File: config.mk
export PLATFORM = asap7
export DESIGN_NAME = turn_control_n
export DESIGN_NICKNAME = d
export VERILOG_FILES = /design/src/rtl/chess_pkg.sv /design/src/rtl/edge_detect_n.sv /design/src/rtl/turn_control_n.sv
export SDC_FILE = /design/constraint.sdc
export NUM_CORES = 1
export LEC_CHECK = 0
export CAP_MARGIN = 20
export CORE_ASPECT_RATIO = 1.2
export CORE_MARGIN = 1.2
export CORE_UTILIZATION = 30
export CORNER = WC
export DETAILED_ROUTE_END_ITERATION = 8
export DONT_BUFFER_PORTS = 1
export SYNTH_ARGS = -nofsm -noshare
export SYNTH_HDL_FRONTEND = slang
export SYNTH_HIERARCHICAL = 1
export SYNTH_MINIMUM_KEEP_SIZE = 0
export SYNTH_SLANG_ARGS = --single-unit
File: constraint.sdc
# times in ps, capacitances in fF
create_clock -name clk -period 360 [get_ports clk]
set_input_delay 18 -clock clk [delete_from_list [all_inputs] [get_ports clk]]
set_output_delay 18 -clock clk [all_outputs]
set_load 5 [all_outputs]
File: src/rtl/chess_pkg.sv
// chess_pkg: shared state encodings and player-index helpers for the chess clock
package chess_pkg;

    localparam int MAX_PLAYERS = 8;

    typedef enum logic [1:0] {
        ST_IDLE  = 2'b00,
        ST_RUN   = 2'b01,
        ST_PAUSE = 2'b10,
        ST_FLAG  = 2'b11
    } state_t;

    function automatic int next_player(input int idx, input int n);
        return (idx >= n - 1) ? 0 : idx + 1;
    endfunction

    function automatic logic [MAX_PLAYERS-1:0] onehot(input int idx);
        return MAX_PLAYERS'(1) << idx;
    endfunction

endpackage

File: src/rtl/edge_detect_n.sv
// edge_detect_n: registers a button vector and flags rising edges so a held button acts once
module edge_detect_n #(
    parameter int WIDTH = 2
) (
    input  logic             clk,
    input  logic             reset,
    input  logic [WIDTH-1:0] level,
    output logic [WIDTH-1:0] rise
);

    logic [WIDTH-1:0] press_q;

    // previous-cycle copy of the buttons
    always_ff @(posedge clk) begin
        if (reset) press_q <= '0;
        else       press_q <= level;
    end

    assign rise = level & ~press_q;

endmodule

File: src/rtl/turn_control_n.sv
// turn_control_n: turn arbitration and timer strobes for an N-player chess clock
module turn_control_n
    import chess_pkg::*;
#(
    parameter int NUM_PLAYERS = 2,
    parameter int IDX_W       = 3,
    parameter int INC_MODE    = 0
) (
    input  logic                   clk,
    input  logic                   reset,
    input  logic                   enable,
    input  logic                   pause,
    input  logic [NUM_PLAYERS-1:0] press,
    input  logic [NUM_PLAYERS-1:0] time_out,
    output logic [NUM_PLAYERS-1:0] timer_en,
    output logic [NUM_PLAYERS-1:0] timer_load,
    output logic [NUM_PLAYERS-1:0] incr_pulse,
    output logic [IDX_W-1:0]       active,
    output logic [NUM_PLAYERS-1:0] flag,
    output logic [1:0]             state
);

    state_t                 st;
    logic [NUM_PLAYERS-1:0] rise;
    logic [NUM_PLAYERS-1:0] act_oh;
    logic [NUM_PLAYERS-1:0] nxt_oh;
    logic [NUM_PLAYERS-1:0] start_oh;
    logic [IDX_W-1:0]       nxt;
    logic [IDX_W-1:0]       start;
    logic                   hit;
    logic                   handover;
    int                     first;

    edge_detect_n #(.WIDTH(NUM_PLAYERS)) u_edge (
        .clk   (clk),
        .reset (reset),
        .level (press),
        .rise  (rise)
    );

    // lowest pressed index picks the starter; derive successor indices and their one-hot forms
    always_comb begin
        first = 0;
        for (int i = NUM_PLAYERS - 1; i >= 0; i--)
            if (rise[i]) first = i;
        nxt      = IDX_W'(next_player(int'(active), NUM_PLAYERS));
        start    = IDX_W'(next_player(first, NUM_PLAYERS));
        act_oh   = NUM_PLAYERS'(onehot(int'(active)));
        nxt_oh   = NUM_PLAYERS'(onehot(int'(nxt)));
        start_oh = NUM_PLAYERS'(onehot(int'(start)));
        hit      = |(time_out & act_oh);
        handover = |(rise & act_oh);
    end

    // turn FSM: enable low beats timeout beats pause beats handover
    always_ff @(posedge clk) begin
        if (reset) begin
            st         <= ST_IDLE;
            active     <= '0;
            timer_en   <= '0;
            timer_load <= '0;
            incr_pulse <= '0;
            flag       <= '0;
        end else begin
            timer_load <= '0;
            incr_pulse <= '0;
            if (!enable) begin
                st         <= ST_IDLE;
                timer_en   <= '0;
                flag       <= '0;
                timer_load <= (st != ST_IDLE) ? '1 : '0;
            end else begin
                case (st)
                    ST_IDLE: if (|rise) begin
                        st       <= ST_RUN;
                        active   <= start;
                        timer_en <= start_oh;
                    end
                    ST_RUN: if (hit) begin
                        st       <= ST_FLAG;
                        flag     <= act_oh;
                        timer_en <= '0;
                    end else if (pause) begin
                        st       <= ST_PAUSE;
                        timer_en <= '0;
                    end else if (handover) begin
                        active     <= nxt;
                        timer_en   <= nxt_oh;
                        incr_pulse <= (INC_MODE != 0) ? act_oh : '0;
                    end
                    ST_PAUSE: if (!pause) begin
                        st       <= ST_RUN;
                        timer_en <= act_oh;
                    end
                    default: ;
                endcase
            end
        end
    end

    assign state = st;

endmodule

==> impl_metrics.tcl, run 1 <==
set metrics [dict create \
    outcome "finished clean" \
    critPathMaxFanout 5 \
    distinct_cell_type_count_after_synthesis 25 \
    postLayoutCoreUtil 0.409 \
    floorplan.rows 21 \
    crit_family "simple AND/OR/NAND/NOR gates" \
    endpoint_arrival_time_on_the_critical_path_ps 388 \
    drc 0 \
    route.layer.m2.wl_um 66 \
    design.portCount 21 \
    fillerInstances 161 \
    finalClockSkew_ps 3.72 \
    timing.rr.start "active[0]$_SDFFE_PP0P_" \
    area.growth.synth_to_final_pct 25.8 \
    worst_r2r_path_depth 5 \
    timing.final.crit_share 0.969 \
    r2r_setup_slack_ps 11 \
    diodes 0 \
    critical_path.cell_chain "AND2x2, AOI211x1, AO31x2, OR3x1, AND3x2" \
    syn_area_per_cell_um2 0.121 \
    h_tree_depth 1 \
    cts-root-buf "BUFx2" \
    route.m3.wl_um 79 \
    grt_usage 0.0368 \
    critical_path.startpoint_type "flop" \
    grt_max_degree 7 \
    timing_max_transition_violations_final 0 \
    worst_r2r_endpoint "timer_en[0]$_SDFFE_PP0P_" \
    drtPass1Iterations 2 \
    grt_first_pass_wirelength_um 288 \
    grt_overflow 0 \
    maxClockFrequency_mhz 2870 \
    critical-path-max-stage-delay_ps 105 \
    detail_route.iter0.violations 19 \
    yosysSeqAreaShare 0.318 \
    post-dp-hpwl_um 142 \
    max_slew_margin 0.516 \
    hold_start "reset" \
    dieArea_um2 63.0 \
    detail_route.wl_per_cell_um 1.29 \
    wl_m4_um 24 \
    synth.ff_latch_count 10 \
    setup_viol 0 \
    portBuffers 0 \
    synth_top_area_share 0.318 \
    worst_ir_drop_vdd_mv 2.01 \
    powerDensity_nw_per_um2 5510 \
    floorplan.initialDensity 0.326 \
    min_to "flag[1]$_SDFFE_PP0P_" \
    cp-end-kind "flop" \
    cts-buffers-inserted 3 \
    drt-vias-per-instance 4.95 \
    power_mw 0.0636 \
    post_route_ant_nets 0 \
    synth.yosys.warnings 33 \
    crit_buf_inv 0 \
    rsz0062_at_grt "true" \
    fin_crit_ps 349 \
    cp_slowest_cell "DFFHQNx1" \
    multi_input_area_um2 4.97 \
    synth_top_area_cell "DFFHQNx1" \
    source_to_sink_clock_delay_at_the_later_pin_of_the_worst_skew_pair_ps 58 \
    clkSinkCount 10 \
    syn-cell-area_um2 9.17 \
    cts_tree "done" \
    worst_hold_slack_ps 3.17 \
    post_route_cells_drive_above_1_share 0.447 \
    clockBufferDepth 2 \
    vias_in_the_first_global_route 682 \
    max_slew.worst_pin.slew_ps 155 \
    post_synth_inst_count 76 \
    worst_hold_stages 3 \
    power.static_leakage_nw 128 \
    fp.dieW_um 7.45 \
    path_class "flop to flop" \
    hp-class "input pin to flop" \
    via_total_after_detailed_routing 673 \
    timing_hold_violations_final 0 \
    yosys-top-cells-area "DFFHQNx1, AND2x2, AOI211x1" \
    worst-endpoint-required_ps 399 \
    clk_pin_slew_worst_paths_ps 29 \
    design.final.nets 104 \
    die_h_um 8.46 \
    maxCapViolations 0 \
    seqCellArea_um2 2.92 \
    wl_um 175 \
    globalplace.congestion 0.467 \
    fp.coreArea_um2 28.2 \
]
-- synthesized netlist by cell type --
library cell,number
AND2x2,7
AND2x4,3
AND3x1,5
AND3x2,1
AO21x1,5
AO221x1,1
AO31x2,1
AOI211x1,3
AOI21x1,4
BUFx2,5
BUFx3,1
BUFx6f,1
DFFHQNx1,10
INVx1,8
INVx2,2
INVx4,2
NAND2x1,5
NOR2x1,2
NOR3x1,1
OA211x2,2
OA21x2,1
OAI21x1,1
OR2x2,1
OR3x1,3
TIELOx1,1
-- registers in the layout, indices dropped and copies added, names as in the netlist --
name,count
flag,2
state,2
timer_en,2
u_edge/press_q,2
active,1
timer_load,1
-- placed cells by master, fill, tap and decap left out --
master	count
AND3x2	1
INVx4	2
NOR2x1	2
OR3x1	3
AND3x1	5
DFFHQNx1	10
OAI21x1	1
NOR3x1	1
OR2x2	1
INVx1	8
TIELOx1	4
AO31x2	1
AO21x1	5
AND2x2	7
INVx2	2
AO221x1	1
OA211x2	2
BUFx2	22
AND2x4	3
AOI21x1	4
NAND2x1	5
OA21x2	1
AOI211x1	3
-- how the worst max path moves through the flow --
stage	startpoint	to	slack, ps	depth (start not counted)
6_report	active[0]$_SDFFE_PP0P_	timer_en[0]$_SDFFE_PP0P_	11	5
5_1_grt	active[0]$_SDFFE_PP0P_	timer_en[0]$_SDFFE_PP0P_	-0.9	5
4_1_cts	active[0]$_SDFFE_PP0P_	timer_en[0]$_SDFFE_PP0P_	8	5
3_5_place_dp	active[0]$_SDFFE_PP0P_	timer_en[0]$_SDFFE_PP0P_	8	5
3_3_place_gp	active[0]$_SDFFE_PP0P_	timer_en[0]$_SDFFE_PP0P_	17	5
2_1_floorplan	state[0]$_SDFFE_PP0P_	timer_en[0]$_SDFFE_PP0P_	9	5
-- where the power goes --
| group | internal (mW) | total [mW] | switching, mW | leakage [nW] |
|---|---|---|---|---|
| Combinational | 0.00863 | 0.0199 | 0.0112 | 98.0 |
| Sequential | 0.0276 | 0.0287 | 0.00107 | 26.8 |
| Clock | 0.00666 | 0.0150 | 0.00831 | 2.83 |
| Total | 0.0429 | 0.0636 | 0.0206 | 128 |
-- cell type report --
class | instances | area share
Multi-Input combinational cell | 46 | 0.431
Tap cell | 42 | 0.106
Tie cell | 4 | 0.0152
Sequential cell | 10 | 0.253
Timing Repair Buffer | 19 | 0.120
Inverter | 12 | 0.0556
Clock buffer | 3 | 0.0190
-- metrics by stage --
step | area, um^2 | setup WS (ps) | setup TNS (ps) | cells
5_1_grt | 11.5 | -0.856 | -0.856 | 136
3_5_place_dp | 10.5 | 8.14 | 0 | 122
4_1_cts | 11.5 | 8.36 | 0 | 135
6_report | 11.5 | 11.2 | 0 | 136
2_1_floorplan | 9.30 | 8.60 | 0 | 79
3_3_place_gp | 10.5 | 16.9 | 0 | 122
-- routing by layer --
layer	part of all wire	vias up	track usage
M7	0	-	0
M6	0	0	0
M5	0.023	0	0.0131
M4	0.14	9	0.0250
M3	0.45	47	0.0713
M2	0.38	341	0.0709
M1	-	276	-
-- logic make-up after synthesis --
| group | share of synthesized area |
|---|---|
| AO/OA/AOI/OAI | 0.246 |
| buffers and inverters | 0.135 |
| flip-flops | 0.318 |
| other | 0.00477 |
| AND/OR/NAND/NOR | 0.296 |
-- repair_timing --
item / in CTS / in global routing
hold buffers: 10 / 0
endpoints found under the hold margin: 6 / 0
gates resized for setup: 0 / 0
setup buffers: 0 / 1
setup endpoints to repair: 0 / 1
-- worst reg2reg max path, delay by kind of cell (launching register included) --
kind	cells	stage delay, ps
AOI/OAI and AO/OA	2	104
and+or+nand+nor	3	121
DFF	1	105
Power figures use the tool's default switching activity.
==> inputs of run 2 (changes only) <==
CORE_UTILIZATION = 40   (was 30)
==> run 2 against run 1 <==
First-iteration DRC count shrank 68%; sequential cell count stayed put; count of clock-buffer cells in the layout did not move; cell count down 6.6%; worst hold slack worse by 0.71 ps; core utilization grew 12 points; critical path depth up 1; total power fell by 0.71%; largest cell class unchanged; non-clock buffer count fell by 3.
==> impl_metrics.tcl, run 2 (synthesis gave the netlist of run 1 again) <==
set metrics [dict create \
    max_slew_margin 0.515 \
    placed_cells_incl_taps 114 \
    final_design_area_no_fill_um2 11.2 \
    worst_ir_drop_vdd_mv 1.97 \
    source_to_sink_clock_delay_at_the_later_pin_of_the_worst_skew_pair_ps 57 \
    crit_buf_inv 2 \
    dieArea_um2 51.8 \
    cp_slowest_cell "DFFHQNx1" \
    clockBufferDepth 2 \
    critical-path-max-stage-delay_ps 89 \
    grt.m4_usage 0.0271 \
    clk_pin_slew_worst_paths_ps 30 \
    final_cell_count_no_fill 127 \
    rsz0062_at_grt "false" \
    design.portCount 21 \
    maxCapViolations 0 \
    finalClockSkew_ps 3.92 \
    endpoint_arrival_time_on_the_critical_path_ps 379 \
    drc 0 \
    grt_max_degree 9 \
    cts_tree "done" \
    h_tree_depth 1 \
    cp-end-kind "flop" \
    hp-class "input pin to flop" \
    pwr-share-comb 0.311 \
    globalRoutem2Util 0.0629 \
    powerDensity_nw_per_um2 5650 \
    post_route_ant_nets 0 \
    floorplan.rows 18 \
    final_common_cell "BUFx2" \
    detail_route.iter0.violations 6 \
    max_slew.worst_pin.slew_ps 155 \
    grt_overflow 0 \
    timing_max_transition_violations_final 0 \
    global_route.peak_usage_layer "M3" \
    maxClockFrequency_mhz 2950 \
    design.final.nets 101 \
    power.clock.fraction 0.239 \
    area.growth.synth_to_final_pct 21.8 \
    crit_family "compound AO/OA/AOI/OAI gates" \
    dpl-instance-area_um2 10.2 \
    setup_viol 0 \
    cts.repair.resized 0 \
    diodes 0 \
    cts-buffers-inserted 3 \
    timing_hold_violations_final 0 \
    globalplace.congestion 0.466 \
    detail_route.wl_per_cell_um 1.31 \
    power.switching_mw 0.0205 \
    final.setup.tns_ps 0 \
    path_class "flop to flop" \
    drtPass1Iterations 2 \
    via_total_after_detailed_routing 670 \
    power.static_leakage_nw 124 \
    m3_usage 0.0832 \
    switching_fraction 0.325 \
    post_route_cells_drive_above_1_share 0.429 \
    cts-root-buf "BUFx2" \
    outcome "finished clean" \
    grt_usage 0.0407 \
    post-dp-hpwl_um 134 \
    grt_first_pass_wirelength_um 261 \
    timing.final.crit_share 0.943 \
    portBuffers 0 \
    power_report.internal_total_mw 0.0425 \
    clkSinkCount 10 \
    critPathMaxFanout 5 \
    power.sequential.fraction 0.450 \
    fp.dieW_um 6.77 \
    worst-endpoint-required_ps 399 \
    critical_path.startpoint_type "flop" \
    fp.coreArea_um2 21.0 \
    vias_in_the_first_global_route 663 \
    fin_crit_ps 339 \
    critical_path.cell_chain "BUFx3, INVx4, AO221x1, AO31x2, AND2x2, OA21x2" \
    die_h_um 7.65 \
    final_cell_mix "BUFx2, DFFHQNx1, INVx1" \
    floorplan.initialDensity 0.437 \
    wl_um 166 \
    drt-vias-per-instance 5.28 \
    fillerInstances 117 \
]
## run 2: cell types whose count changed in the layout (fill, tap and decap cells not counted), sizes merged
| cell | previous run | this run |
|---|---|---|
| BUF | 22 | 19 |
## run 2: cell type report
type	count	area, um^2	area share
Multi-Input combinational cell	46	4.97	0.445
Inverter	12	0.642	0.0574
Tie cell	4	0.175	0.0157
Sequential cell	10	2.92	0.261
Timing Repair Buffer	16	1.20	0.107
Clock buffer	3	0.219	0.0196
Tap cell	36	1.05	0.0940
## run 2: per-stage QoR
step                utilization  hold slack [ps]  worst slack, ps  power [mW]
global placement          0.486             10.5             18.9      0.0470
floorplan                     -             9.32             8.60      0.0460
detailed placement        0.486             10.5             11.1      0.0471
finish                    0.532             2.46             20.7      0.0631
global route              0.532             2.01             5.00      0.0653
CTS                       0.528             2.97             14.3      0.0630
## run 2: path summary, 6_finish.rpt
kind                                            endpoint  cells past startpoint  slack, ps                  start
worst max register to register  timer_en[1]$_SDFFE_PP0P_                      6         21  state[1]$_SDFFE_PP0P_
worst min-delay path               state[1]$_SDFFE_PP0P_                      3          2                  reset
worst max-delay path            timer_en[1]$_SDFFE_PP0P_                      6         21  state[1]$_SDFFE_PP0P_
worst min register to register      flag[0]$_SDFFE_PP0P_                      2         97   flag[0]$_SDFFE_PP0P_
## run 2: worst reg2reg max path: stages, from the launching register on
cell and delay [ps]:
DFFHQNx1 89, BUFx3 48, INVx4 16, AO221x1 52, AO31x2 53, AND2x2 34, OA21x2 29
## run 2: repair_timing
| item | CTS | global route |
|---|---|---|
| setup endpoints to repair | 0 | 1 |
| endpoints found under the hold margin | 6 | 0 |
| hold buffers | 9 | 0 |
| setup buffers | 0 | 1 |
## run 2: power groups by stage
| stage | clock, mW | combinational, mW | sequential, mW |
|---|---|---|---|
| floorplan | 0 | 0.0164 | 0.0296 |
| global placement | 0 | 0.0176 | 0.0294 |
| detailed placement | 0 | 0.0177 | 0.0294 |
| CTS | 0.0152 | 0.0193 | 0.0285 |
| global route | 0.0162 | 0.0206 | 0.0284 |
| finish | 0.0151 | 0.0196 | 0.0284 |
## run 2: routing by layer
metal | wire length (um) | vias to the layer above
M2 | 54 | 349
M3 | 79 | 33
M5 | 17 | 0
M7 | 0 | -
M6 | 0 | 0
M1 | - | 270
M4 | 14 | 18
